`src/rtl/corr_master_ctrl_if.sv`:
```
// Host command and snapshot readout handshakes of the correlator master controller.
interface corr_master_ctrl_if;
    logic        host_cmd_valid;
    logic [31:0] host_cmd;
    logic        host_cmd_ready;
    logic [31:0] rd_data;
    logic        rd_valid;
    logic        rd_ready;
    logic        rd_last;

    modport master (
        output host_cmd_valid, host_cmd, rd_ready,
        input  host_cmd_ready, rd_data, rd_valid, rd_last
    );

    modport slave (
        input  host_cmd_valid, host_cmd, rd_ready,
        output host_cmd_ready, rd_data, rd_valid, rd_last
    );
endinterface

```
`src/rtl/corr_master_ctrl.sv`:
```
// Correlator master: writes the control register, pulses the correlator reset,
// and streams a frozen snapshot of the five accumulators as ten 32-bit words.
//
// state     | meaning
// IDLE      | ready for a host command
// WRITE     | corr_we strobe cycle
// ACK_WAIT  | waiting for sr_in[0] or timeout
// RST_PULSE | corr_reset held high for arg[7:0]+1 cycles
// SNAP      | accumulators copied to shadow
// STREAM    | shadow words handed out on rd_*
module corr_master_ctrl #(
    parameter int ACK_TIMEOUT = 16
) (
    input  logic                sys_clk,
    input  logic                rst_n,
    corr_master_ctrl_if.slave   host,
    output logic [31:0]         corr_cr,
    output logic                corr_we,
    output logic                corr_reset,
    input  logic [31:0]         sr_in,
    input  logic [63:0]         sum_x_2,
    input  logic [63:0]         sum_y_2,
    input  logic [63:0]         sum_xy,
    input  logic [63:0]         sum_xy90,
    input  logic [63:0]         sum_y90_2,
    output logic                busy,
    output logic                err
);

    localparam int TMO_W = $clog2(ACK_TIMEOUT + 1);
    localparam logic [TMO_W-1:0] TMO_LAST = TMO_W'(ACK_TIMEOUT - 1);

    typedef enum logic [2:0] {
        IDLE, WRITE, ACK_WAIT, RST_PULSE, SNAP, STREAM
    } state_t;

    state_t           state;
    logic [TMO_W-1:0] tmo_cnt;
    logic [7:0]       pulse_cnt;
    logic [3:0]       word_idx;
    logic [31:0]      shadow [10];

    logic        accept;
    logic [3:0]  opcode;
    logic [27:0] arg;
    logic        unused_sr;

    assign opcode    = host.host_cmd[31:28];
    assign arg       = host.host_cmd[27:0];
    assign accept    = host.host_cmd_valid && host.host_cmd_ready;
    assign unused_sr = ^sr_in[31:1];

    assign host.host_cmd_ready = (state == IDLE);
    assign busy                = (state != IDLE);
    assign host.rd_data        = host.rd_valid ? shadow[word_idx] : 32'h0;

    always_ff @(posedge sys_clk) begin
        if (!rst_n) begin
            state         <= IDLE;
            corr_cr       <= '0;
            corr_we       <= 1'b0;
            corr_reset    <= 1'b0;
            host.rd_valid <= 1'b0;
            host.rd_last  <= 1'b0;
            err           <= 1'b0;
            tmo_cnt       <= '0;
            pulse_cnt     <= '0;
            word_idx      <= '0;
            for (int i = 0; i < 10; i++) shadow[i] <= '0;
        end else begin
            case (state)
                IDLE: begin
                    if (accept) begin
                        case (opcode)
                            4'h0: err <= 1'b0;
                            4'h1: begin
                                corr_cr <= {4'h0, arg};
                                corr_we <= 1'b1;
                                state   <= WRITE;
                            end
                            4'h2: begin
                                pulse_cnt  <= arg[7:0];
                                corr_reset <= 1'b1;
                                state      <= RST_PULSE;
                            end
                            4'h3:    state <= SNAP;
                            default: err   <= 1'b1;
                        endcase
                    end
                end
                WRITE: begin
                    corr_we <= 1'b0;
                    tmo_cnt <= '0;
                    state   <= ACK_WAIT;
                end
                ACK_WAIT: begin
                    if (sr_in[0]) begin
                        state <= IDLE;
                    end else if (tmo_cnt == TMO_LAST) begin
                        err   <= 1'b1;
                        state <= IDLE;
                    end else begin
                        tmo_cnt <= tmo_cnt + 1'b1;
                    end
                end
                RST_PULSE: begin
                    if (pulse_cnt == 8'd0) begin
                        corr_reset <= 1'b0;
                        state      <= IDLE;
                    end else begin
                        pulse_cnt <= pulse_cnt - 8'd1;
                    end
                end
                SNAP: begin
                    shadow[0]     <= sum_x_2[63:32];
                    shadow[1]     <= sum_x_2[31:0];
                    shadow[2]     <= sum_y_2[63:32];
                    shadow[3]     <= sum_y_2[31:0];
                    shadow[4]     <= sum_xy[63:32];
                    shadow[5]     <= sum_xy[31:0];
                    shadow[6]     <= sum_xy90[63:32];
                    shadow[7]     <= sum_xy90[31:0];
                    shadow[8]     <= sum_y90_2[63:32];
                    shadow[9]     <= sum_y90_2[31:0];
                    word_idx      <= '0;
                    host.rd_valid <= 1'b1;
                    host.rd_last  <= 1'b0;
                    state         <= STREAM;
                end
                STREAM: begin
                    // rd_valid is always high here, so rd_ready alone completes a beat
                    if (host.rd_ready) begin
                        if (word_idx == 4'd9) begin
                            host.rd_valid <= 1'b0;
                            host.rd_last  <= 1'b0;
                            state         <= IDLE;
                        end else begin
                            word_idx     <= word_idx + 4'd1;
                            host.rd_last <= (word_idx == 4'd8);
                        end
                    end
                end
                default: state <= IDLE;
            endcase
        end
    end

endmodule

```
`src/flat_wrapper.sv`:
```
// flat-port wrapper written by rule: the top's interface ports become plain ports
module corr_master_ctrl_flat 
#(
    parameter int ACK_TIMEOUT = 16
)
  (sys_clk, rst_n, corr_cr, corr_we, corr_reset, sr_in, sum_x_2, sum_y_2, sum_xy, sum_xy90, sum_y90_2, busy, err, host_host_cmd_valid, host_host_cmd, host_rd_ready, host_host_cmd_ready, host_rd_data, host_rd_valid, host_rd_last);
  corr_master_ctrl_if host_i ();
  input  logic sys_clk;
  input  logic rst_n;
  output logic [31:0] corr_cr;
  output logic corr_we;
  output logic corr_reset;
  input  logic [31:0] sr_in;
  input  logic [63:0] sum_x_2;
  input  logic [63:0] sum_y_2;
  input  logic [63:0] sum_xy;
  input  logic [63:0] sum_xy90;
  input  logic [63:0] sum_y90_2;
  output logic busy;
  output logic err;
  input wire logic [$bits(host_i.host_cmd_valid)-1:0] host_host_cmd_valid;
  input wire logic [$bits(host_i.host_cmd)-1:0] host_host_cmd;
  input wire logic [$bits(host_i.rd_ready)-1:0] host_rd_ready;
  output wire logic [$bits(host_i.host_cmd_ready)-1:0] host_host_cmd_ready;
  output wire logic [$bits(host_i.rd_data)-1:0] host_rd_data;
  output wire logic [$bits(host_i.rd_valid)-1:0] host_rd_valid;
  output wire logic [$bits(host_i.rd_last)-1:0] host_rd_last;
  assign host_i.host_cmd_valid = host_host_cmd_valid;
  assign host_i.host_cmd = host_host_cmd;
  assign host_i.rd_ready = host_rd_ready;
  assign host_host_cmd_ready = host_i.host_cmd_ready;
  assign host_rd_data = host_i.rd_data;
  assign host_rd_valid = host_i.rd_valid;
  assign host_rd_last = host_i.rd_last;
  corr_master_ctrl #(.ACK_TIMEOUT(ACK_TIMEOUT)) u_core (.sys_clk(sys_clk), .rst_n(rst_n), .host(host_i), .corr_cr(corr_cr), .corr_we(corr_we), .corr_reset(corr_reset), .sr_in(sr_in), .sum_x_2(sum_x_2), .sum_y_2(sum_y_2), .sum_xy(sum_xy), .sum_xy90(sum_xy90), .sum_y90_2(sum_y90_2), .busy(busy), .err(err));
endmodule
```
`config.mk`:
```
export PLATFORM = ihp-sg13g2
export DESIGN_NAME = corr_master_ctrl_flat
export DESIGN_NICKNAME = d
export VERILOG_FILES = /design/src/rtl/corr_master_ctrl_if.sv /design/src/rtl/corr_master_ctrl.sv /design/src/flat_wrapper.sv
export SDC_FILE = /design/constraint.sdc
export NUM_CORES = 1
export LEC_CHECK = 0
export BUFFER_PORTS_ARGS = -buffer_cell sg13g2_buf_4
export CORE_AREA = 18 18 253 256
export DETAILED_ROUTE_END_ITERATION = 10
export DIE_AREA = 0 0 271 274
export GPL_TIMING_DRIVEN = 0
export HOLD_SLACK_MARGIN = 0.15
export PLACE_DENSITY_LB_ADDON = 0.1
export SLEW_MARGIN = 20
export SYNTH_ARGS = -nofsm -noshare
export SYNTH_HDL_FRONTEND = slang
export SYNTH_SLANG_ARGS = --single-unit
```
`constraint.sdc`:
```
create_clock -name sys_clk -period 2.5 [get_ports sys_clk]
set_input_delay 0.25 -clock sys_clk [delete_from_list [all_inputs] [get_ports sys_clk]]
set_output_delay 0.25 -clock sys_clk [all_outputs]
set_load 0.01 [all_outputs]
```
==> summary.md, run 1 <==
| Metric | Value |
|---|---|
| FF+latch count, synth | ~380 |
| H-tree levels | 3 |
| Ratio of cells with drive above 1 in the final layout | 20.8% |
| Antenna violation net count after detailed routing | 0 |
| GRT Util Overall | between 20% and 30% |
| Number of fillers in the final layout | 1,272 |
| Chip width | 271 um |
| Root buf cell | buf_8 |
| Cell count after synthesis | 1,575 |
| Cell Pwr Density | between 200 and 300 nW/um2 |
| Simple-gate share of the synthesized area | 4.58% |
| RSZ-0062 raised after global routing | false |
| CP Max Fanout | 8 |
| WP data required | 2.25 ns |
| Complex-gate fraction of the synthesized area | 13.6% |
| Final period utilization | a little over nine tenths |
| Top_reg_cell synth | dfrbpq_1 |
| Max_cap viols | 0 |
| Reg clk slew, reported paths | approximately 0.03 ns |
| Pre-CTS WS | 0.105 ns |
| Avg Inst Size Synth | about 20 um2 |
| Worst Hold Launch | sum_x_2[34] |
| Worst r2r src | u_core.state[0]$_SDFFE_PN0P_ |
| First-pass GRT wire length | 166,000 um |
| Final hold viol count | 0 |
| Setup_tns | 0 ns |
| Main combinational cell family by area after synthesis | compound AO/OA/AOI/OAI gates |
| Area of the multi-input gates | 10,100 um2 |
| Worst Setup Slack, final | 0.100 ns |
| Vias in the first global route | 18,500 |
| Arr. time, crit path | 2.15 ns |
| Clock sink count | 377 |
| R2r endpoint | u_core.shadow[2][20]$_SDFFCE_PN0P_ |
| Die H | 274 um |
| Core Region | 55,000 um2 |
| HPWL Detailed | 74,800 um |
| DR DRC count | 0 |
| Largest net degree at the start of global routing | 9 |
| Register-to-Register Path Depth | 11 |
| Warnings, synthesis | 7 |
| Sequential fraction of the synthesis area | 57.5% |
| First-pass DRT Iterations | 5 |
| Area grow syn2layout | 54.3% |
| Bufs on Longest Clock Path | 3 |
| Leak Pwr | 907 nW |
| Final non-filler cell total | 2,872 |
| Fmax | about 420 MHz |
| Peak VDD IR | between 0.005 and 0.006 V |
| Vias | 19,100 |
| Startpoint types | flip-flop |
| I/O pin cnt | 459 |
| Final Setup Violations | 0 |
| Routability cong. | 0.567 |
| Slew Viols, Final | 0 |
| Min Tclk post-route | 2.40 ns |
| CTS tree | done |
| Post-route cell area | 49,600 um2 |
| Sequential standard cell area | 18,500 um2 |
| Outcome | finished, final reports clean |
| Dpl cell area | 41,800 um2 |
| Crit. End Element | primary output |
| Cell Area, Synth | around 32,000 um2 |
| Post-synthesis mux area share | about an eighth |
| Max-fanout violation count | 0 |
| Initial antenna violation count | 1 |
| IO Port Bufs | 421 |
| Final WL | roughly 120,000 um |
| Worst-skew pair later-pin latency | around 0.34 ns |
| Critical path class | reg -> out |
| R2R Setup Slk | between 0.4 and 0.5 ns |
| NumNets Final | 3,259 |
| XOR/XNOR Fraction of Synth Area | 0.136% |
| Routed vias/inst | 6.66 |
| Hold EP | u_core.shadow[0][2]$_SDFFCE_PN0P_ |
| Final clock skew | 0.0210 ns |
| Grt ovf | 0 |
| Worst-margin pin slew | 0.487 ns |
| Per-cell routed wire length | 41.4 um |
| Starting Density | 58.4% |
| Rows | 62 |
| DR iter-0 viols | 2,139 |
| Min-Delay Path Depth | 3 |
| Overall die area | 74,300 um2 |
| Tap cell count | 0 |
| Number of buffers created by CTS | 57 |
| Slew headroom | 80.6% |
| Netlist cell types | 38 |
| Placed Cells | roughly 2,500 |
| Worst hold path class | in -> reg |
cell usage after synthesis, types with 19 or more instances:
cell      number  area share, %
a21oi_1       23           0.65
a22oi_1      357             12
and2_1        38            1.1
buf_1         35           0.79
buf_2         38            1.1
buf_4         27            1.2
buf_8         32            2.4
dfrbpq_1     377             58
inv_1        333            5.6
mux2_1        94            5.3
mux4_1        64            7.6
nor2_1        19           0.43
nor2b_1       39            1.1
o21ai_1       22           0.62
worst max-delay path by stage:
stage                     startpoint          endpoint  slack, ns  cells after the start
after floorplan            flip-flop  host_rd_data[10]       1.25                      7
after global placement     flip-flop  host_rd_data[24]       0.87                      8
after detailed placement   flip-flop  host_rd_data[16]       0.10                     10
after CTS                  flip-flop  host_rd_data[16]       0.08                     10
after global routing       flip-flop  host_rd_data[16]       0.02                     10
final                      flip-flop  host_rd_data[16]       0.10                     10
flip-flops by register name, summed over array words and instances (netlist names), named ones only:
name	flops
u_core.shadow	320
u_core.host.rd_last	1
u_core.host.rd_valid	1
u_core.state	3
u_core.err	1
u_core.word_idx	4
u_core.corr_reset	1
u_core.pulse_cnt	8
u_core.tmo_cnt	5
u_core.corr_cr	28
u_core.corr_we	1
per-layer routing:
metal / up-vias / routed length (um) / track usage [%]
Metal5: - / 353 / 0.0418
Metal4: 48 / 17100 / 4.97
Metal3: 1746 / 45900 / 27.9
Metal2: 9227 / 55400 / 51.0
Metal1: 8095 / - / -
cells in the final DEF, fill, tap and decap left out, types with 3 or more instances in the layout:
master / n
tiehi: 377
o21ai_1: 22
nor2_1: 19
buf_16: 49
nand3b_1: 3
mux4_1: 64
nand2b_1: 8
and2_1: 38
and3_1: 3
nand3_1: 6
a221oi_1: 3
nor2_2: 3
buf_1: 142
nor3_1: 11
mux2_1: 94
nand2_1: 12
nand4_1: 4
buf_4: 449
a21oi_1: 23
tielo: 4
nor2b_1: 39
inv_1: 334
buf_2: 43
dlygate4sd3_1: 323
dfrbpq_1: 377
nor4_1: 5
a22oi_1: 357
buf_8: 42
repair_timing:
item	in CTS	in global routing
endpoints found under the hold margin	322	2
gates resized for setup	4	3
hold buffers	321	2
pin swaps	1	0
setup buffers	2	0
setup endpoints to repair	29	13
worst max-delay path, cell delays in order (launching register included):
cell	delay [ns]
dfrbpq_1	0.17
buf_1	0.10
buf_8	0.09
buf_2	0.20
buf_4	0.19
buf_4	0.20
mux4_1	0.32
mux2_1	0.25
a22oi_1	0.16
nor2b_1	0.07
buf_4	0.09
through the flow:
step	hold WS (ns)	utilization (%)	power [mW]
finish	0.167	90.1	14.3
global route	0.155	90.1	14.5
CTS	0.153	90.0	14.0
detailed placement	0.278	76.0	8.94
global placement	0.266	74.5	8.90
floorplan	0.254	-	8.50
kinds of logic after synthesis:
kind of cell	count (synthesis)
buffers and inverters	466
and+or+nand+nor	159
xor gates and xnor gates	3
muxes	159
other	2
DFF	377
AOI/OAI and AO/OA	409
power by group:
part | switching (mW) | total, mW | internal, mW
Combinational | 0.432 | 1.05 | 0.620
Clock | 1.94 | 5.04 | 3.10
Sequential | 0.0191 | 8.24 | 8.22
cell type report:
cell class                      count  share of cell area [%]
Inverter                          334                    3.67
Buffer                            132                    3.52
Sequential cell                   377                    37.3
Tie cell                          381                    5.58
Antenna cell                        1                  0.0110
Timing Repair Buffer              858                    24.7
Multi-Input combinational cell    730                    20.3
Clock inverter                      1                  0.0110
Clock buffer                       58                    4.91
Power figures use the tool's default switching activity.
==> run 2: changes to the inputs <==
--- a/constraint.sdc
+++ b/constraint.sdc
@@ -3,2 +3,2 @@
 set_output_delay 0.25 -clock sys_clk [all_outputs]
-set_load 0.01 [all_outputs]
+set_load 0.05 [all_outputs]
==> run 2 against run 1 <==
- die area stayed put
- register-to-register slack better by 0.03 ns
- maximum frequency is 1.2% higher
- worst hold slack better by 0.0048 ns
- core utilization hardly changed
- non-clock buffer count stayed put
- first-iteration DRC count is 1.9% higher
==> summary.md, run 2 (synthesis gave the netlist of run 1 again) <==
| Metric | Value |
|---|---|
| Final clock skew | around 0.017 ns |
| Share of total power in the clock network | between 30% and 40% |
| Bufs on Longest Clock Path | 3 |
| Hold Slack | 0.172 ns |
| Number of fillers in the final layout | between 1,000 and 1,500 |
| Reg clk slew, reported paths | 0.03 ns |
| Antenna violation net count after detailed routing | 0 |
| Grt ovf | 0 |
| Sw frac | 16.7% |
| Tap cell count | 0 |
| Critical path class | reg -> out |
| Sw Pwr | 2.40 mW |
| DR iter-0 viols | between 2,000 and 2,500 |
| Leak Pwr | between 900 and 1000 nW |
| Chip width | 271 um |
| Peak VDD IR | 0.00516 V |
| Top Registers | u_core.shadow x320, u_core.corr_cr x28, u_core.pulse_cnt x8 |
| Number of flip-flops under the largest register name | 320 |
| CTS tree | done |
| WP data required | 2.25 ns |
| Cell Pwr Density | a little under 300 nW/um2 |
| Setup_tns | 0 ns |
| Ratio of cells with drive above 1 in the final layout | 20.8% |
| Worst Setup Slack, final | 0.129 ns |
| Crit. End Element | primary output |
| WL Metal4 | about 17,000 um |
| RSZ-0062 raised after global routing | false |
| Pre-CTS WS | ~0.077 ns |
| Fmax | between 400 and 500 MHz |
| CP Cell Sequence | buf_1 > buf_8 > buf_2 > buf_4 > buf_4 > mux4_1 > mux2_2 > a22oi_1 > nor2b_1 > buf_4 |
| Commonest non-fill, non-tap cell in the layout | buf_4 |
| Overall die area | 74,300 um2 |
| Startpoint types | flip-flop |
| Final Setup Violations | 0 |
| Dpl cell area | 41,800 um2 |
| Final hold viol count | 0 |
| Max-fanout violation count | 0 |
| Rows | 62 |
| Routed vias/inst | approximately 6.6 |
| Starting Density | 58.4% |
| Core Region | 55,000 um2 |
| P_int | 11.9 mW |
| Top cell family by delay on the critical path | buffers and inverters |
| Final WL | 119,000 um |
| Largest net degree at the start of global routing | 9 |
| Outcome | finished, final reports clean |
| Vias in the first global route | 18,500 |
| Per-cell routed wire length | 41.4 um |
| NumNets Final | 3,259 |
| Slew headroom | 80.9% |
| First-pass DRT Iterations | 5 |
| HPWL Detailed | roughly 75,000 um |
| Commonest non-fill, non-tap cells in the layout | 450 x buf_4, 377 x dfrbpq_1, 377 x tiehi, 357 x a22oi_1, 334 x inv_1 |
| Number of buffers created by CTS | 57 |
| Delay of the slowest critical-path stage | around 0.31 ns |
| First-pass GRT wire length | between 150,000 and 200,000 um |
| Worst-margin pin slew | between 0.4 and 0.5 ns |
| Routability cong. | roughly 0.57 |
| Root buf cell | buf_8 |
| CP most frequent cell | buf_4 |
| H-tree levels | 3 |
| Post-route cell area | 49,600 um2 |
| Slew Viols, Final | 0 |
| Worst path buffer plus inverter count | 6 |
| Clock sink count | 377 |
| Final non-filler cell total | 2,872 |
| DR DRC count | 0 |
| Max_cap viols | 0 |
| CP Max Fanout | 8 |
| Arr. time, crit path | 2.12 ns |
| CP max-delay cell | mux4_1 |
| Metal3 wire len | 46,000 um |
| Area grow syn2layout | 54.3% |
| Worst r2r src | u_core.state[0]$_SDFFE_PN0P_ |
| Worst-skew pair later-pin latency | 0.33 ns |
| Worst hold path class | in -> reg |
| Placed Cells | 2,487 |
| Worst Hold Launch | sum_x_2[34] |
| R2R Setup Slk | ~0.45 ns |
| IO Port Bufs | 421 |
| I/O pin cnt | 459 |
| GRT Util Overall | 20.3% |
| Metal2 WL | 55,200 um |
| Min Tclk post-route | between 2 and 2.5 ns |
| Final period utilization | 94.8% |
| Area of the multi-input gates | 10,100 um2 |
| Reg power frac | a little under three fifths |
| Reg with most FFs | u_core.shadow |
| Die H | 274 um |
| Sequential standard cell area | around 18,000 um2 |
| Vias | approximately 19,000 |
| Initial antenna violation count | 1 |
| Comb pwr share | ~7.5% |
[run 2: changes by cell type in the layout (fill, tap and decap cells not counted)]
cell / previous run / this run
buf_2: 43 / 42
buf_4: 449 / 450
mux2_1: 94 / 93
mux2_2: 1 / 2
[run 2: final cells by class]
cell class	instances	share of cell area [%]
clock inverter	1	0.0110
antenna	1	0.0110
inverter	334	3.67
timing repair buffer	858	24.7
multi-input combinational	730	20.3
buffer	132	3.52
tie	381	5.58
sequential	377	37.3
clock buffer	58	4.91
[run 2: worst register-to-register path, stage by stage (launching register included)]
cell      delay, ns
dfrbpq_1       0.17
buf_4          0.08
nor2_1         0.09
inv_1          0.06
nor3_1         0.12
buf_2          0.20
buf_8          0.12
buf_1          0.38
buf_8          0.19
buf_1          0.28
a22oi_1        0.16
inv_1          0.06
[run 2: metrics by stage]
step	total power [mW]	utilization (%)
6_report	14.3	90.1
5_1_grt	14.5	90.1
4_1_cts	14.0	90.0
3_5_place_dp	8.95	76.0
3_3_place_gp	8.92	74.5
2_1_floorplan	8.52	-
[run 2: power groups by stage]
| stage | logic [mW] | clock network [mW] | registers, mW |
|---|---|---|---|
| floorplan | 0.204 | 0 | 8.32 |
| global placement | 0.610 | 0 | 8.31 |
| detailed placement | 0.645 | 0 | 8.31 |
| CTS | 0.984 | 4.82 | 8.24 |
| global route | 1.11 | 5.16 | 8.24 |
| finish | 1.07 | 5.03 | 8.24 |
[run 2: path summary, 6_finish.rpt]
kind / endpoint / cells past startpoint
worst max-delay path: host_rd_data[16] / 10
worst min-delay path: u_core.shadow[0][2]$_SDFFCE_PN0P_ / 3
worst max register to register: u_core.shadow[2][22]$_SDFFCE_PN0P_ / 11
worst min register to register: u_core.tmo_cnt[4]$_SDFFE_PN0P_ / 2
[run 2: what timing repair did]
action / CTS / global route
setup endpoints to repair: 29 / 20
hold buffers: 321 / 2
endpoints found under the hold margin: 322 / 2
pin swaps: 1 / 0
gates resized for setup: 4 / 5
setup buffers: 2 / 0
[run 2: metal layers]
metal	GRT usage [%]	share of wire (%)
Metal4	4.97	15
Metal2	51.0	46
Metal3	27.9	39
Metal5	0.0418	0.28
==> run 3: changes to the inputs <==
- CORE_AREA: 18 18 253 256 -> 20 20 255 258
- DIE_AREA: 0 0 271 274 -> 0 0 275 278
- GPL_ROUTABILITY_DRIVEN: default -> 0
==> run 3 against run 2 <==
- register-to-register slack gained 0.02 ns
- die area is 3.0% higher
- combinational power about the same
==> summary.md, run 3 (synthesis gave the netlist of run 1 again) <==
| Metric | Value |
|---|---|
| Outcome | finished, final reports clean |
| Top Registers | u_core.shadow x320, u_core.corr_cr x28, u_core.pulse_cnt x8 |
| Cell Pwr Density | between 200 and 300 nW/um2 |
| Tap cell count | 0 |
| Startpoint types | flip-flop |
| Core Region | 55,000 um2 |
| HPWL Detailed | 75,500 um |
| WP data required | 2.25 ns |
| Max_cap viols | 0 |
| Die H | 278 um |
| Per-cell routed wire length | 43.2 um |
| Clock sink count | 377 |
| CP max-delay cell | buf_1 |
| DR DRC count | 0 |
| GRT Util Overall | 19.8% |
| Final clock skew | 0.00992 ns |
| CTS tree | done |
| Critical path class | reg -> out |
| Worst-skew pair later-pin latency | ~0.33 ns |
| Rows | 62 |
| Chip width | 275 um |
| Final period utilization | 98.2% |
| Commonest non-fill, non-tap cell in the layout | buf_4 |
| Slew Viols, Final | 0 |
| Antenna violation net count after detailed routing | 0 |
| Vias in the first global route | 18,400 |
| First-pass DRT Iterations | 5 |
| Fmax | 407 MHz |
| CP Max Fanout | 8 |
| Min Tclk post-route | 2.45 ns |
| Fin util | 90.1% |
| Vias | 19,400 |
| Worst hold path class | in -> reg |
| Reg clk slew, reported paths | 0.03 ns |
| Worst path buffer plus inverter count | 6 |
| CP Cell Sequence | buf_2 > buf_4 > buf_2 > buf_2 > buf_1 > mux4_1 > mux2_1 > a22oi_1 > nor2b_1 > buf_4 |
| Final Setup Violations | 0 |
| Max-fanout violation count | 0 |
| # diodes | 0 |
| Delay of the slowest critical-path stage | 0.30 ns |
| Routed vias/inst | 6.75 |
| Worst-margin pin slew | 0.511 ns |
| IO Port Bufs | 421 |
| Final non-filler cell total | 2,872 |
| Placed Cells | 2,487 |
| WL Metal4 | roughly 18,000 um |
| Overall die area | 76,500 um2 |
| Largest net degree at the start of global routing | 9 |
| Area grow syn2layout | 54.3% |
| Final WL | 124,000 um |
| Arr. time, crit path | 2.20 ns |
| Initial antenna violation count | 0 |
| Top cell family by delay on the critical path | buffers and inverters |
| Leak Pwr | 901 nW |
| Crit. End Element | primary output |
| NumNets Final | between 3,000 and 4,000 |
| Metal2 WL | 57,700 um |
| Final hold viol count | 0 |
| Bufs on Longest Clock Path | 3 |
| First-pass GRT wire length | 166,000 um |
| Slew headroom | between 70% and 80% |
| Commonest non-fill, non-tap cells in the layout | 451 x buf_4, 377 x dfrbpq_1, 377 x tiehi, 357 x a22oi_1, 334 x inv_1 |
| Ratio of cells with drive above 1 in the final layout | 20.8% |
| Setup_tns | 0 ns |
| I/O pin cnt | 459 |
| Reg with most FFs | u_core.shadow |
| Grt ovf | 0 |
| Starting Density | 58.4% |
| Peak VDD IR | roughly 0.0083 V |
| H-tree levels | 3 |
| DR iter-0 viols | 2,589 |
| Worst r2r src | u_core.state[0]$_SDFFE_PN0P_ |
| Metal3 wire len | 47,900 um |
| Root buf cell | buf_8 |
| Number of flip-flops under the largest register name | 320 |
| Number of buffers created by CTS | 57 |
| Worst Hold Launch | sum_xy90[37] |
| CP most frequent cell | buf_2 |
[run 3: changes by cell type in the layout (fill, tap and decap cells not counted)]
cell	previous run	this run
buf_1	142	140
buf_4	450	451
buf_8	42	41
buf_2	42	44
mux2_2	2	1
antennanp	1	0
dlygate4sd3_1	323	324
mux2_1	93	94
[run 3: worst register-to-register path, delay by kind of cell, from the launching register on]
kind                   cells  stage delay [ns]
buffers and inverters      8             1.40
AND/OR/NAND/NOR            2             0.19
flip-flops                 1             0.17
AO/OA/AOI/OAI              1             0.17
[run 3: worst paths after layout]
check / slack (ns) / cells after the start / end
setup / recovery: 0.05 / 10 / host_rd_data[19]
hold reg to reg: 0.30 / 2 / u_core.tmo_cnt[4]$_SDFFE_PN0P_
setup reg to reg: 0.47 / 11 / u_core.shadow[2][19]$_SDFFCE_PN0P_
hold / removal: 0.17 / 3 / u_core.shadow[6][5]$_SDFFCE_PN0P_
[run 3: stage by stage]
stage | instance area [um2] | power, mW | hold WS [ns] | worst slack, ns
6_report | 49600 | 14.4 | 0.170 | 0.0459
5_1_grt | 49600 | 14.6 | 0.159 | -0.0407
4_1_cts | 49500 | 14.1 | 0.152 | 0.0538
3_5_place_dp | 41800 | 8.95 | 0.290 | 0.0752
3_3_place_gp | 41000 | 8.92 | 0.267 | 0.834
2_1_floorplan | 34900 | 8.52 | 0.254 | 1.07
[run 3: timing repair]
item / 4_1_cts / 5_1_grt
gates cloned: 0 / 0
setup buffers: 2 / 0
resized for setup: 4 / 6
pin swaps: 1 / 0
hold buffers: 322 / 2
hold endpoints to repair: 323 / 2
setup endpoints to repair: 29 / 26
[run 3: per-layer routing]
| layer | GRT usage (%) | share of wire [%] | vias to the layer above |
|---|---|---|---|
| Metal5 | 0 | 0.19 | - |
| Metal4 | 3.89 | 15 | 51 |
| Metal3 | 27.2 | 39 | 1826 |
| Metal2 | 51.4 | 47 | 9394 |
| Metal1 | - | - | 8112 |
[run 3: cell type report]
cell class                      instances  area, um2
Sequential cell                       377      18500
Timing Repair Buffer                  859      12300
Multi-Input combinational cell        730      10100
Fill cell                            1317       5440
Tie cell                              381       2770
Clock buffer                           58       2430
Inverter                              334       1820
Buffer                                132       1750
Clock inverter                          1       5.44
[run 3: where the power goes]
part	total [mW]	internal [mW]	switching (mW)
combinational	1.08	0.621	0.460
clock	5.08	3.10	1.97
sequential	8.24	8.22	0.0197
